<file path="config.mk">
export PLATFORM = ihp-sg13g2
export DESIGN_NAME = ps2_host_tx_flat
export DESIGN_NICKNAME = d
export VERILOG_FILES = /design/src/rtl/ps2_pkg.sv /design/src/rtl/ps2_host_tx_if.sv /design/src/rtl/ps2_line_sync.sv /design/src/rtl/ps2_host_tx.sv /design/src/flat_wrapper.sv
export SDC_FILE = /design/constraint.sdc
export NUM_CORES = 1
export LEC_CHECK = 0
export CAP_MARGIN = 30
export CORE_UTILIZATION = 55
export DETAILED_ROUTE_END_ITERATION = 6
export DONT_BUFFER_PORTS = 1
export PLACE_DENSITY = 0.75
export SLEW_MARGIN = 20
export SYNTH_ARGS = -nofsm -noshare
export SYNTH_HDL_FRONTEND = slang
export SYNTH_HIERARCHICAL = 1
export SYNTH_SLANG_ARGS = --single-unit
</file>
<file path="constraint.sdc">
create_clock -name clock_65mhz -period 2.8 [get_ports clock_65mhz]
set_clock_uncertainty 0.05 [all_clocks]
set_input_delay 0.42 -clock clock_65mhz [delete_from_list [all_inputs] [get_ports clock_65mhz]]
set_output_delay 0.42 -clock clock_65mhz [all_outputs]
set_load 0.1 [all_outputs]
</file>
<file path="src/rtl/ps2_pkg.sv">
// Shared PS/2 definitions: transmitter states, keyboard command bytes and default timing.
package ps2_pkg;

  localparam int unsigned TIMER_W  = 20;
  localparam int unsigned BITCNT_W = 4;

  localparam int unsigned DEF_INHIBIT_CYCLES = 6500;
  localparam int unsigned DEF_START_TIMEOUT  = 975000;
  localparam int unsigned DEF_XFER_TIMEOUT   = 130000;

  localparam logic [7:0] CMD_SET_LEDS = 8'hED;
  localparam logic [7:0] CMD_ENABLE   = 8'hF4;
  localparam logic [7:0] CMD_RESET    = 8'hFF;

  typedef enum logic [2:0] {
    IDLE,
    INHIBIT,
    REQ,
    SEND,
    ACK,
    WAIT_IDLE,
    OK,
    FAIL
  } ps2_state_t;

  // Latched command byte together with its odd-parity bit.
  typedef struct packed {
    logic       parity;
    logic [7:0] data;
  } ps2_frame_t;

  function automatic logic odd_parity(input logic [7:0] d);
    return ~^d;
  endfunction

endpackage

</file>
<file path="src/rtl/ps2_host_tx_if.sv">
// Command handshake and status between a requester and the PS/2 host transmitter.
interface ps2_host_tx_if;
  logic       tx_valid;
  logic [7:0] tx_data;
  logic       tx_ready;
  logic       busy;
  logic       done;
  logic       error;

  modport master (
    output tx_valid, tx_data,
    input  tx_ready, busy, done, error
  );

  modport slave (
    input  tx_valid, tx_data,
    output tx_ready, busy, done, error
  );
endinterface

</file>
<file path="src/rtl/ps2_line_sync.sv">
// Three-flop synchronisers for the raw PS/2 pins plus clock falling-edge detect.
module ps2_line_sync (
  input  logic clock_65mhz,
  input  logic reset_n,
  input  logic ps2_clock_in,
  input  logic ps2_data_in,
  output logic clock_level,
  output logic data_level,
  output logic clock_fall_c
);

  logic [2:0] clock_sync;
  logic [2:0] data_sync;

  // Idle PS/2 lines are high, so reset the chains to 1 to avoid a spurious fall.
  always_ff @(posedge clock_65mhz or negedge reset_n) begin
    if (!reset_n) begin
      clock_sync <= 3'b111;
      data_sync  <= 3'b111;
    end else begin
      clock_sync <= {clock_sync[1:0], ps2_clock_in};
      data_sync  <= {data_sync[1:0], ps2_data_in};
    end
  end

  assign clock_level  = clock_sync[1];
  assign data_level   = data_sync[1];
  assign clock_fall_c = clock_sync[2] & ~clock_sync[1];

endmodule

</file>
<file path="src/rtl/ps2_host_tx.sv">
// PS/2 host-to-device command transmitter driving open-collector clock/data enables.
module ps2_host_tx
  import ps2_pkg::*;
#(
  parameter int unsigned INHIBIT_CYCLES = DEF_INHIBIT_CYCLES,
  parameter int unsigned START_TIMEOUT  = DEF_START_TIMEOUT,
  parameter int unsigned XFER_TIMEOUT   = DEF_XFER_TIMEOUT
) (
  input  logic          clock_65mhz,
  input  logic          reset_n,
  ps2_host_tx_if.slave  tx,
  input  logic          ps2_clock_in,
  input  logic          ps2_data_in,
  output logic          ps2_clock_oe,
  output logic          ps2_data_oe
);

  ps2_state_t            state_q, state_d;
  ps2_frame_t            frame_q, frame_d;
  logic [BITCNT_W-1:0]   bitcnt_q, bitcnt_d;
  logic [TIMER_W-1:0]    timer_q, timer_d, timer_inc;
  logic                  clock_oe_q, clock_oe_d;
  logic                  data_oe_q, data_oe_d;
  logic                  tx_ready_q, busy_q, done_q, error_q;

  logic                  clock_level, data_level, clock_fall;

  ps2_line_sync u_sync (
    .clock_65mhz  (clock_65mhz),
    .reset_n      (reset_n),
    .ps2_clock_in (ps2_clock_in),
    .ps2_data_in  (ps2_data_in),
    .clock_level  (clock_level),
    .data_level   (data_level),
    .clock_fall_c (clock_fall)
  );

  // Saturating increment so a stuck line can never wrap the timer back under a limit.
  assign timer_inc = (&timer_q) ? timer_q : timer_q + TIMER_W'(1);

  always_comb begin
    state_d    = state_q;
    frame_d    = frame_q;
    bitcnt_d   = bitcnt_q;
    timer_d    = timer_inc;
    data_oe_d  = data_oe_q;
    clock_oe_d = 1'b0;

    case (state_q)
      IDLE: begin
        timer_d   = '0;
        bitcnt_d  = '0;
        data_oe_d = 1'b0;
        if (tx.tx_valid && tx_ready_q) begin
          frame_d = '{parity: odd_parity(tx.tx_data), data: tx.tx_data};
          state_d = INHIBIT;
        end
      end

      INHIBIT: begin
        if (timer_q >= TIMER_W'(INHIBIT_CYCLES - 1)) begin
          state_d   = REQ;
          timer_d   = '0;
          data_oe_d = 1'b1;
        end
      end

      REQ: begin
        if (clock_fall) begin
          data_oe_d = ~frame_q.data[0];
          bitcnt_d  = BITCNT_W'(1);
          timer_d   = '0;
          state_d   = SEND;
        end else if (timer_q >= TIMER_W'(START_TIMEOUT)) begin
          state_d = FAIL;
        end
      end

      SEND: begin
        if (timer_q >= TIMER_W'(XFER_TIMEOUT)) begin
          state_d = FAIL;
        end else if (clock_fall) begin
          if (bitcnt_q < BITCNT_W'(8)) begin
            data_oe_d = ~frame_q.data[bitcnt_q[2:0]];
            bitcnt_d  = bitcnt_q + BITCNT_W'(1);
          end else if (bitcnt_q == BITCNT_W'(8)) begin
            data_oe_d = ~frame_q.parity;
            bitcnt_d  = BITCNT_W'(9);
          end else begin
            data_oe_d = 1'b0;
            state_d   = ACK;
          end
        end
      end

      ACK: begin
        if (timer_q >= TIMER_W'(XFER_TIMEOUT)) begin
          state_d = FAIL;
        end else if (clock_fall) begin
          state_d = data_level ? FAIL : WAIT_IDLE;
        end
      end

      WAIT_IDLE: begin
        if (timer_q >= TIMER_W'(XFER_TIMEOUT)) begin
          state_d = FAIL;
        end else if (clock_level && data_level) begin
          state_d = OK;
        end
      end

      OK:      state_d = IDLE;
      FAIL:    state_d = IDLE;
      default: state_d = IDLE;
    endcase

    // Line enables follow the next state so they line up with it cycle-for-cycle.
    clock_oe_d = (state_d == INHIBIT);
    if (state_d == FAIL || state_d == IDLE) begin
      data_oe_d = 1'b0;
    end
  end

  always_ff @(posedge clock_65mhz or negedge reset_n) begin
    if (!reset_n) begin
      state_q    <= IDLE;
      frame_q    <= '0;
      bitcnt_q   <= '0;
      timer_q    <= '0;
      clock_oe_q <= 1'b0;
      data_oe_q  <= 1'b0;
      tx_ready_q <= 1'b1;
      busy_q     <= 1'b0;
      done_q     <= 1'b0;
      error_q    <= 1'b0;
    end else begin
      state_q    <= state_d;
      frame_q    <= frame_d;
      bitcnt_q   <= bitcnt_d;
      timer_q    <= timer_d;
      clock_oe_q <= clock_oe_d;
      data_oe_q  <= data_oe_d;
      tx_ready_q <= (state_d == IDLE);
      busy_q     <= (state_d != IDLE);
      done_q     <= (state_d == OK);
      error_q    <= (state_d == FAIL);
    end
  end

  assign ps2_clock_oe = clock_oe_q;
  assign ps2_data_oe  = data_oe_q;
  assign tx.tx_ready  = tx_ready_q;
  assign tx.busy      = busy_q;
  assign tx.done      = done_q;
  assign tx.error     = error_q;

endmodule

</file>
<file path="src/flat_wrapper.sv">
// flat-port wrapper written by rule: the top's interface ports become plain ports
module ps2_host_tx_flat import ps2_pkg::*;
#(
  parameter int unsigned INHIBIT_CYCLES = DEF_INHIBIT_CYCLES,
  parameter int unsigned START_TIMEOUT  = DEF_START_TIMEOUT,
  parameter int unsigned XFER_TIMEOUT   = DEF_XFER_TIMEOUT
)
  (clock_65mhz, reset_n, ps2_clock_in, ps2_data_in, ps2_clock_oe, ps2_data_oe, tx_tx_valid, tx_tx_data, tx_tx_ready, tx_busy, tx_done, tx_error);
  ps2_host_tx_if tx_i ();
  input  logic clock_65mhz;
  input  logic reset_n;
  input  logic ps2_clock_in;
  input  logic ps2_data_in;
  output logic ps2_clock_oe;
  output logic ps2_data_oe;
  input wire logic [$bits(tx_i.tx_valid)-1:0] tx_tx_valid;
  input wire logic [$bits(tx_i.tx_data)-1:0] tx_tx_data;
  output wire logic [$bits(tx_i.tx_ready)-1:0] tx_tx_ready;
  output wire logic [$bits(tx_i.busy)-1:0] tx_busy;
  output wire logic [$bits(tx_i.done)-1:0] tx_done;
  output wire logic [$bits(tx_i.error)-1:0] tx_error;
  assign tx_i.tx_valid = tx_tx_valid;
  assign tx_i.tx_data = tx_tx_data;
  assign tx_tx_ready = tx_i.tx_ready;
  assign tx_busy = tx_i.busy;
  assign tx_done = tx_i.done;
  assign tx_error = tx_i.error;
  ps2_host_tx #(.INHIBIT_CYCLES(INHIBIT_CYCLES), .START_TIMEOUT(START_TIMEOUT), .XFER_TIMEOUT(XFER_TIMEOUT)) u_core (.clock_65mhz(clock_65mhz), .reset_n(reset_n), .tx(tx_i), .ps2_clock_in(ps2_clock_in), .ps2_data_in(ps2_data_in), .ps2_clock_oe(ps2_clock_oe), .ps2_data_oe(ps2_data_oe));
endmodule
</file>
==> impl_results.md, run 1 <==
* # rows at 23
* Post-DR vias/cell at approximately 6.7
* Largest net degree at the start of global routing at between 40 and 50
* Clk network pwr share at a little over a fifth
* Setup-failing EPs final at 0
* Pwr dens at about 260 mW/mm2
* Critical path endpoint category: flop
* Launch point of the worst reg-to-reg path: u_core/timer_q[8]
* Total CTS buffers at 9
* Fillers at slightly above 400
* Setup_tns at 0 ns
* Cts repair resizes at 0
* RSZ-0062 raised after global routing: no
* Antenna Cells at 0
* Sequential power share at approximately 77%
* #FFs+latches synth at 47
* Fmax at roughly 630 MHz
* Yosys cell types at 35
* Die area at 0.0155 mm2
* DR WL/cell at approximately 24 um
* Number of max-cap violations at 0
* TritonCTS clock tree: done
* Placed Instance Area at about 0.0044 mm2
* Setup slack after layout at 1.21 ns
* DR pass1 iterations at 4
* Maximum clock path buffer count at 2
* Die Ht at approximately 120 um
* Hold Path Class: reg2reg
* Mean post-synth cell area at roughly 18 um2
* Setup WS pre-CTS at around 1.3 ns
* Pint at approximately 0.001 W
* Syn Nets at approximately 260
* Pleak at between 200 and 250 nW
* Worst-path clk slew at ~0.040 ns
* Maximum VDD drop at 0.00149 V
* Critical Path RT at 2.85 ns
* Final Hold Viols at 0
* Worst-Margin Slew at about 0.44 ns
* Final wirelength at roughly 6200 um
* Synthesized instance count at ~250
* Clock Sinks at 47
* IO Port Bufs at 0
* Minimum clock period at approximately 1.6 ns
* Final Instance Area at between 0.004 and 0.005 mm2
* Highest metal layer with signal wires: Metal4
* Final Cycle Share at 56.7%
* Combinational share of power at under 10%
* Crit-path cells: nand4_1 -> nor4_2 -> and2_1 -> nand2b_1 -> buf_1 -> a21oi_1
* Commonest cells after routing, fill and taps aside: dfrbpq_1 (47), a21oi_1 (31), inv_1 (22), nand2_1 (19), xnor2_1 (15)
* Arr. time, crit path at 1.63 ns
* Gr usage total at under 10%
* Switching portion of total power at 12.3%
* Vias in the first global route at between 1500 and 2000
* Pins over their fanout limit at 0
* # hold bufs at CTS at 0
* Net Sw Power at 0.000142 W
* Slowest cell on the critical path: nor4_2
* Largest stage delay, worst path at about 0.30 ns
* Grt total ovfl at 0
* Outcome: complete, no violations
* CP max FO at 8
* Starting Density at a little under three fifths
* Metal4 routed wirelength at ~120 um
* Most common cell after layout, fill and taps aside: dfrbpq_1
* Proportion of layout cells with a drive suffix above 1 at approximately 5.8%
* DR iter-0 viols at 103
* Critical Path Source: u_core/timer_q[8]
* Final Max Tran Viols at 0
* CORE AREA at around 0.0078 mm2
* DRC at 0
* Routed vias at ~1700
* Post-synthesis sequential area ratio at between 50% and 60%
* Post-CTS Setup Repair Bufs at 0
* Global-route wire length before repair at approximately 11000 um
* Worst slew margin at just over 80%
* H-tree lvl count at 3
* Metal2 Wirelength at around 3200 um
* Critical path launch point type: flop
* Gpl congestion at roughly 0.48
* Min-Delay Startpoint: u_core/u_sync/clock_sync[0]
* Worst-skew pair later-pin latency at 0.23 ns
* Nets at about 270
* Final Core Density at 58.3%
* Initial antenna violation count at 0
* # IOs at 19
* Placed wire-length estimate at about 4500 um
* Well tap count at 0
* Final ANT Viol Nets at 0
* CTS root buf: buf_4
* Power Total at approximately 0.0012 W
* Yosys warns at 5
* Post-Syn Area at about 0.0044 mm2
* Critical path class: reg2reg
* WL Metal3 at slightly below 3000 um
* Die width at 125 um
* Area delta synth->final at 2.42%
==> worst max-delay path, delay by kind of cell, from the launching register on <==
family | cells | cell delay [ns]
DFF | 1 | 0.24
and+or+nand+nor | 4 | 0.87
AOI/OAI and AO/OA | 1 | 0.11
buffers and inverters | 1 | 0.19
==> final timing paths <==
kind | endpoint | slack (ns) | depth (start not counted)
max reg2reg | u_core/timer_q[4] | 1.21 | 6
min in group asynchronous | u_core/timer_q[1] | 0.25 | 0
min | u_core/u_sync/clock_sync[1] | 0.15 | 0
max in group asynchronous | u_core/u_sync/data_sync[1] | 2.43 | 0
min reg2reg | u_core/u_sync/clock_sync[1] | 0.15 | 0
max | u_core/timer_q[4] | 1.21 | 6
==> stage by stage <==
stage	hold WS, ns	instances
2_1_floorplan	0.134	251
3_3_place_gp	0.138	250
3_5_place_dp	0.137	250
4_1_cts	0.149	260
5_1_grt	0.155	260
6_report	0.147	260
==> routing by layer <==
| metal | vias to the layer above | global-route usage, % |
|---|---|---|
| Metal4 | 0 | 0 |
| Metal1 | 916 | - |
| Metal2 | 799 | 15.2 |
| Metal3 | 20 | 9.89 |
| Metal5 | - | 0 |
==> cell usage after synthesis (all sizes together) <==
cell	count	area [um2]
mux4	2	76.2
xnor2	15	218
nor3	2	18.1
or3	1	12.7
dfrbpq	47	2300
o21ai	13	118
and3	2	25.4
nand3	9	81.6
a221oi	3	43.5
a21oi	32	296
mux2	11	200
nor2b	7	67.1
nor4	6	76.2
a22oi	1	10.8
nand4	4	43.5
xor2	6	87.1
nand2	20	149
nand3b	2	25.4
a21o	5	63.5
and4	2	29.0
nand2b	6	54.4
or2	3	29.0
nor2	13	94.3
and2	9	83.5
inv	21	114
or4	2	29.0
buf	7	72.6
==> power by group through the flow <==
| stage | clock [W] | sequential [W] | combinational [W] |
|---|---|---|---|
| finish | 0.000255 | 0.000893 | 0.0000130 |
| global route | 0.000285 | 0.000892 | 0.0000143 |
| CTS | 0.000264 | 0.000893 | 0.0000129 |
| detailed placement | 0 | 0.000904 | 0.0000129 |
| global placement | 0 | 0.000904 | 0.0000124 |
| floorplan | 0 | 0.000904 | 0.0000108 |
==> cell families after synthesis <==
kind of cell    Yosys count  synth area share [%]
buf+inv                  28                  4.23
compound gates           54                  12.0
simple gates             88                  18.5
flops                    47                  52.1
xor+xnor                 21                  6.90
mux                      13                  6.24
==> flip-flops by register name, summed over array words and instances, names as in the netlist <==
register                  flops
u_core/tx.tx_ready            1
u_core/bitcnt_q               4
u_core/tx.error               1
u_core/ps2_data_oe            1
u_core/timer_q               20
u_core/tx.busy                1
u_core/state_q                3
u_core/frame_q                9
u_core/ps2_clock_oe           1
u_core/u_sync/data_sync       2
u_core/tx.done                1
u_core/u_sync/clock_sync      3
==> final cells by class <==
| cell class | count | area [um2] | area share [%] |
|---|---|---|---|
| multi-input combinational | 176 | 1930 | 42.6 |
| clock inverter | 1 | 5.44 | 0.120 |
| sequential | 47 | 2300 | 50.9 |
| inverter | 21 | 114 | 2.53 |
| timing repair buffer | 6 | 43.5 | 0.962 |
| clock buffer | 9 | 131 | 2.89 |
Power figures use the tool's default switching activity.
==> run 2: changes to the inputs <==
Settings changed: ABC_AREA from default to 1, PLACE_DENSITY 0.75 to 0.78.
Clock period 2.8 ns to 1.3 ns, I/O delays scaled along.
==> run 2 against run 1 <==
The flow now finishes with violations (setup timing); register-to-register slack worse by 1.3 ns; global-route usage up 0.80 points; highest routed layer unchanged; critical path depth up 5.
==> impl_results.md, run 2 <==
* Gr usage total at 6.92% (+0.80 points)
* IO Port Bufs at 0 (unchanged)
* Vias in the first global route at 2198 (+17%)
* Most area-consuming cells after synthesis: dfrbpq_1 (50%), nand2_1 (7.6%), a21oi_1 (5.3%), inv_1 (5.1%), nor2_1 (5.1%)
* Crit-path cells: nand2_1 -> nand2b_2 -> nor2_2 -> nand3_1 -> inv_2 -> nand4_1 -> nor2_1 -> nand3_1 -> buf_4 -> buf_8 -> a21oi_2
* Worst Hold Slack at 0.00634 ns (-0.141 ns)
* Clk network pwr share at 24.8% (+2.9 points)
* Mean post-synth cell area at 15.2 um2 (-14%)
* Worst-Margin Slew at 0.427 ns (-0.0163 ns)
* Final wirelength at 8500 um (+36%)
* Top-area cell type share of the netlist area at 50.2% (-1.9 points)
* RSZ-0062 raised after global routing: yes
* WL Metal3 at 3180 um (+9.1%)
* CP max FO at 5 (-3)
* #FFs+latches synth at 47 (unchanged)
* Pins over their fanout limit at 0 (unchanged)
* Synth cell count leaders: nand2_1 (48), dfrbpq_1 (47), inv_1 (43)
* Most frequent CP cell: nand3_1
* Post-synthesis sequential area ratio at 50.2% (-1.9 points)
* Final Hold Viols at 0 (unchanged)
* CP delay by family, top: simple AND/OR/NAND/NOR gates
* Synth area leader: dfrbpq_1
* Final Max Tran Viols at 0 (unchanged)
* Final Cycle Share at 107% (+50 points)
* Sequential power share at 73.6% (-3.3 points)
* # IOs at 19 (unchanged)
* Setup slack after layout at -0.0878 ns (-1.30 ns)
* Setup-failing EPs final at 21 (+21)
* Setup_tns at -1.36 ns (-1.36 ns)
* Combinational share of power at 1.7% (+0.6 points)
* DR WL/cell at 22.3 um (-7.3%)
* Switching portion of total power at 13.7% (+1.4 points)
* # rows at 23 (unchanged)
* Critical Path RT at 1.35 ns (-1.50 ns)
* Metal4 routed wirelength at 535 um (+330%)
* Number of max-cap violations at 0 (unchanged)
* Routed vias at 2270 (+31%)
* Placed wire-length estimate at 5270 um (+18%)
* Top_reg_cell synth: dfrbpq_1
* Well tap count at 0 (unchanged)
* Minimum clock period at 1.39 ns (-0.199 ns)
* Proportion of layout cells with a drive suffix above 1 at 29.1% (+23 points)
* Fmax at 721 MHz (+14%)
* Grt total ovfl at 0 (unchanged)
* Top-count cell post-synth: nand2_1
* Syn Nets at 315 (+19%)
* Post-DR vias/cell at 5.94 (-11%)
* Maximum VDD drop at 0.00802 V (+440%)
* Post-Syn Area at 0.00459 mm2 (+3.8%)
* DRC at 0 (unchanged)
* Most flop-heavy register: u_core/timer_q
* Starting Density at 58.2% (+1.2 points)
* Global-route wire length before repair at 12400 um (+15%)
* Hold Path Class: in2async
* Net Sw Power at 0.000355 W (+150%)
* Biggest regs: u_core/timer_q x20, u_core/frame_q x9, u_core/bitcnt_q x4
* Commonest cells after routing, fill and taps aside: buf_1 (56), inv_1 (39), dfrbpq_1 (35), nand2_1 (31)
* Largest register FFs at 20 (unchanged)
* Total CTS buffers at 9 (unchanged)
* Largest stage delay, worst path at 0.20 ns (-0.10 ns)
* Critical path launch point type: flop
* Pint at 0.00224 W (+120%)
* Maximum clock path buffer count at 2 (unchanged)
* DR iter-0 viols at 182 (+77%)
* Worst-path clk slew at 0.06 ns (+0.02 ns)
* Pwr dens at 464 mW/mm2 (+81%)
* Violated checks: setup timing
* Gpl congestion at 0.455 (-4.2%)
* Pleak at 184 nW (-18%)
* Outcome: complete, but fails checks
* CTS root buf: buf_4
* Critical path class: reg2reg
* Power Total at 0.00259 W (+120%)
* Post-Place Cells at 339 (+36%)
* Critical path endpoint category: flop
* Clock Sinks at 47 (unchanged)
* Nets at 390 (+42%)
* Die width at 126 um (+1.4%)
* Synthesized instance count at 302 (+20%)
* Buf+Inv Stages, Crit Path at 3 (+2)
* DR pass1 iterations at 4 (unchanged)
* Area delta synth->final at 21.9%
* Worst-skew pair later-pin latency at 0.24 ns (about the same)
* Worst slew margin at 83.0% (+0.65 points)
* Yosys cell types at 30 (-14%)
* Final ANT Viol Nets at 0 (unchanged)
* Yosys warns at 5 (unchanged)
* Metal2 Wirelength at 4790 um (+49%)
* H-tree lvl count at 3 (unchanged)
* CORE AREA at 0.00789 mm2 (+1.6%)
* TritonCTS clock tree: done
* Slowest cell on the critical path: dfrbpq_2
* Initial antenna violation count at 0 (unchanged)
* Fillers at 342 (-15%)
* Final cell count without fillers at 382 (+47%)
* Die area at 0.0160 mm2 (+2.7%)
* Largest net degree at the start of global routing at 48 (unchanged)
* Antenna Cells at 0 (unchanged)
* Setup WS pre-CTS at -0.0616 ns (-1.32 ns)
* Die Ht at 126 um (+1.4%)
* Arr. time, crit path at 1.44 ns (-0.19 ns)
* Most common cell after layout, fill and taps aside: buf_1
-- run 2: cell type report --
cell class	count	area (um2)	share of cell area (%)
Sequential cell	47	2320	41.6
Multi-Input combinational cell	204	2170	38.8
Timing Repair Buffer	69	650	11.6
Inverter	46	269	4.80
Clock buffer	15	174	3.11
Clock inverter	1	5.44	0.0973
-- run 2: metal layers --
metal   global-route usage (%)  vias to the layer above  part of all wire [%]
Metal5                       0                        -                     0
Metal4                  0.0596                        0                   6.3
Metal3                    10.2                       85                    37
Metal1                       -                     1166                     -
Metal2                    18.5                     1019                    56
-- run 2: worst paths after layout --
check                                            from                          to  slack [ns]  cells past startpoint
max                                 u_core/timer_q[4]           u_core/timer_q[5]       -0.09                     11
min                                           reset_n          u_core/timer_q[17]       0.006                      0
max reg2reg                         u_core/timer_q[4]           u_core/timer_q[5]       -0.09                     11
min reg2reg                u_core/u_sync/data_sync[0]  u_core/u_sync/data_sync[1]        0.15                      0
max in group asynchronous                     reset_n          u_core/ps2_data_oe        0.60                      1
min in group clock_65mhz                tx_tx_data[5]           u_core/frame_q[5]        0.02                      2
-- run 2: stage by stage --
stage,util [%],instance area (um2)
2_1_floorplan,-,4600
3_3_place_gp,61.3,4830
3_5_place_dp,61.3,4830
4_1_cts,65.5,5170
5_1_grt,70.9,5590
6_report,70.9,5590
-- run 2: cell families (layout without fill, tap and decap cells) --
logic type             count (synthesis)  count (layout)  synth area share, %
buffers and inverters                 51             131                 7.43
AO/OA/AOI/OAI                         50              50                 11.0
multiplexers                           4               4                 1.58
XOR/XNOR                              18              18                 5.69
AND/OR/NAND/NOR                      132             132                 24.2
flip-flops                            47              47                 50.2
-- run 2: what timing repair did --
item / in CTS / in global routing
cloned: 0 / 0
setup buffers: 9 / 15
hold buffers: 2 / 2
gates resized for setup: 12 / 65
endpoints found under the setup margin: 23 / 30
pin swaps: 2 / 22
endpoints found under the hold margin: 2 / 8
-- run 2: power by group through the flow --
stage | combinational, W | sequential [W] | clock, W
2_1_floorplan | 0.0000248 | 0.00193 | 0
6_report | 0.0000437 | 0.00191 | 0.000642
3_5_place_dp | 0.0000281 | 0.00193 | 0
5_1_grt | 0.0000479 | 0.00190 | 0.000712
3_3_place_gp | 0.0000280 | 0.00193 | 0
4_1_cts | 0.0000320 | 0.00191 | 0.000653
-- run 2: worst reg2reg max path, stage delays in order (launching register included) --
cell,delay (ns)
dfrbpq_2,0.20
nand2_1,0.06
nand2b_2,0.12
nor2_2,0.06
nand3_1,0.16
inv_2,0.05
nand4_1,0.09
nor2_1,0.10
nand3_1,0.09
buf_4,0.12
buf_8,0.09
a21oi_2,0.06
==> run 3: changes to the inputs <==
Settings changed: BUFFER_PORTS_ARGS from default to -buffer_cell sg13g2_buf_4, CORE_UTILIZATION 55 to 54, DONT_BUFFER_PORTS 1 to default, PLACE_DENSITY 0.78 to 0.8.
==> run 3 against run 2 <==
Core utilization down 0.57 points; clock power down 0.8%; sequential share of layout area down 2.0 points; clock-buffer cell count unchanged; worst hold slack better by 0.024 ns; design area up 4.6%; power up 1.2%; register-to-register slack worse by 0.02 ns; via count up 3.7%; first-iteration DRC count down 7.1%; the run still ends with setup timing unresolved.
==> impl_results.md, run 3 (synthesized netlist as in run 2, its figures left out) <==
* Outcome: complete, but fails checks
* Violated checks: setup timing
* Maximum VDD drop at 0.00689 V (-14%)
* Number of max-cap violations at 0 (unchanged)
* Die area at 0.0162 mm2 (+1.3%)
* Critical path launch point type: flop
* Setup WS pre-CTS at -0.0791 ns (-0.0175 ns)
* Well tap count at 0 (unchanged)
* Worst-skew pair later-pin latency at 0.23 ns (about the same)
* Most common cell after layout, fill and taps aside: buf_1
* Footprint of the multi-input gates at 0.00215 mm2 (-0.92%)
* Critical path endpoint category: flop
* Post-DR vias/cell at 5.74 (-3.3%)
* DR pass1 iterations at 4 (unchanged)
* Final ANT Viol Nets at 0 (unchanged)
* CORE AREA at 0.00832 mm2 (+5.5%)
* CTS root buf: buf_4
* Power Total at 0.00262 W (+1.2%)
* Final Cycle Share at 108% (+1.5 points)
* DR iter-0 viols at 169 (-7.1%)
* Biggest regs: u_core/timer_q x20, u_core/frame_q x9, u_core/bitcnt_q x4
* Initial antenna violation count at 0 (unchanged)
* Starting Density at 55.2% (-3.0 points)
* Die Ht at 127 um (+0.66%)
* Grt total ovfl at 0 (unchanged)
* Global-route wire length before repair at 13000 um (+4.2%)
* Largest net degree at the start of global routing at 9 (-81%)
* IO Port Bufs at 18 (+18)
* Setup-failing EPs final at 23 (+9.5%)
* Largest register FFs at 20 (unchanged)
* Antenna Cells at 0 (unchanged)
* Final Instance Area at 0.00585 mm2 (+4.6%)
* # rows at 24 (+4.3%)
* Vias in the first global route at 2258 (+2.7%)
* Minimum clock period at 1.41 ns (+0.0200 ns)
* # hold bufs at CTS at 0 (-2)
* Placed Instance Area at 0.00519 mm2 (+7.3%)
* Pwr dens at 449 mW/mm2 (-3.3%)
* Routing usage on Metal3 at 10.0% (-0.11 points)
* Worst-Margin Slew at 0.207 ns (-0.220 ns)
* TritonCTS clock tree: done
* GR peak layer: Metal2
* DRC at 0 (unchanged)
* Final Hold Viols at 0 (unchanged)
* Arr. time, crit path at 1.46 ns (+0.02 ns)
* Area delta synth->final at 27.5%
* CP max FO at 3 (-2)
* H-tree lvl count at 3 (unchanged)
* Fmax at 710 MHz (-1.4%)
* Proportion of layout cells with a drive suffix above 1 at 30.0% (+0.94 points)
* Final cell count without fillers at 410 (+7.3%)
* Gr usage total at 7.15% (+0.23 points)
* Hold Path Class: in2reg
* Worst slew margin at 91.7% (+8.8 points)
* Die width at 127 um (+0.66%)
* Clock Sinks at 47 (unchanged)
* Sequential cell area at 0.00232 mm2 (-0.31%)
* Total CTS buffers at 9 (unchanged)
* Maximum clock path buffer count at 2 (unchanged)
* RSZ-0062 raised after global routing: yes
* Critical Path RT at 1.36 ns (about the same)
* Final Max Tran Viols at 0 (unchanged)
* GR Util Metal4 at 0% (-0.060 points)
* Grt Metal2 use at 19.8% (+1.3 points)
* # IOs at 19 (unchanged)
* Fillers at 402 (+18%)
* Pins over their fanout limit at 0 (unchanged)
* Post-Place Cells at 369 (+8.8%)
* Setup slack after layout at -0.108 ns (-0.0200 ns)
* Gpl congestion at 0.457 (+0.44%)
* Critical path class: reg2reg
* DR WL/cell at 20.0 um (-10%)
* Commonest cells after routing, fill and taps aside: buf_1 (68), inv_1 (40), dfrbpq_1 (39), nand2_1 (29), buf_4 (28)
* Final wirelength at 8190 um (-3.6%)
* Placed wire-length estimate at 5560 um (+5.6%)
* Worst-path clk slew at 0.05 ns (about the same)
* Nets at 418 (+7.2%)
* Most flop-heavy register: u_core/timer_q
* Routed vias at 2355 (+3.7%)
* Pleak at 190 nW (+3.3%)
## run 3: changes by cell type in the layout (fill, tap and decap cells not counted), sizes merged
cell / delta
buf: +32
dlygate4sd3: -4
## run 3: final timing paths
check | endpoint | cells past startpoint | from | slack (ns)
worst min register to register | u_core/u_sync/clock_sync[1] | 0 | u_core/u_sync/clock_sync[0] | 0.15
worst max register to register | u_core/timer_q[12] | 13 | u_core/timer_q[4] | -0.11
min in group asynchronous | u_core/u_sync/data_sync[1] | 1 | reset_n | 0.12
worst min-delay path | u_core/u_sync/clock_sync[0] | 2 | ps2_clock_in | 0.03
worst max-delay path | u_core/timer_q[12] | 13 | u_core/timer_q[4] | -0.11
max in group asynchronous | u_core/bitcnt_q[2] | 3 | reset_n | 0.73
## run 3: metal layers
layer / part of all wire, % / wire (um)
Metal5: 0 / 0
Metal4: 4.7 / 388
Metal3: 39 / 3170
Metal2: 57 / 4640
## run 3: layout make-up
type                       instances  share of cell area (%)
clock buffer                      15                    2.98
clock inverter                     1                  0.0931
inverter                          46                    4.56
multi-input combinational        204                    36.8
sequential                        47                    39.6
timing repair buffer              97                    16.0
## run 3: critical path, cell delays in order (launching register included)
cell and delay, ns:
dfrbpq_2 0.21, nand2_2 0.06, nand2b_2 0.11, nor2_2 0.05, nand3_1 0.18, inv_2 0.06
buf_1 0.07, buf_1 0.06, buf_1 0.06, buf_1 0.06, buf_1 0.08, a21oi_1 0.06
nand2b_1 0.10, a21oi_2 0.07
## run 3: power breakdown
| part | internal (W) | switching, W |
|---|---|---|
| Combinational | 0.0000374 | 0.0000426 |
| Clock | 0.000309 | 0.000328 |
| Sequential | 0.00191 | 0.00000183 |
| Total | 0.00225 | 0.000373 |
## run 3: through the flow
step / utilization, % / setup TNS, ns / hold slack [ns]
final: 70.3 / -1.69 / 0.0302
after global routing: 70.3 / -5.29 / 0.00688
after CTS: 67.8 / -1.00 / 0.0214
after detailed placement: 62.3 / -1.51 / 0.140
after global placement: 62.3 / -0.0831 / 0.135
after floorplan: - / -1.15 / 0.134
## run 3: timing repair
item,CTS,global route
resized for setup,24,45
endpoints found under the hold margin,0,0
endpoints found under the setup margin,29,30
setup buffers,19,11
pin swaps,6,18
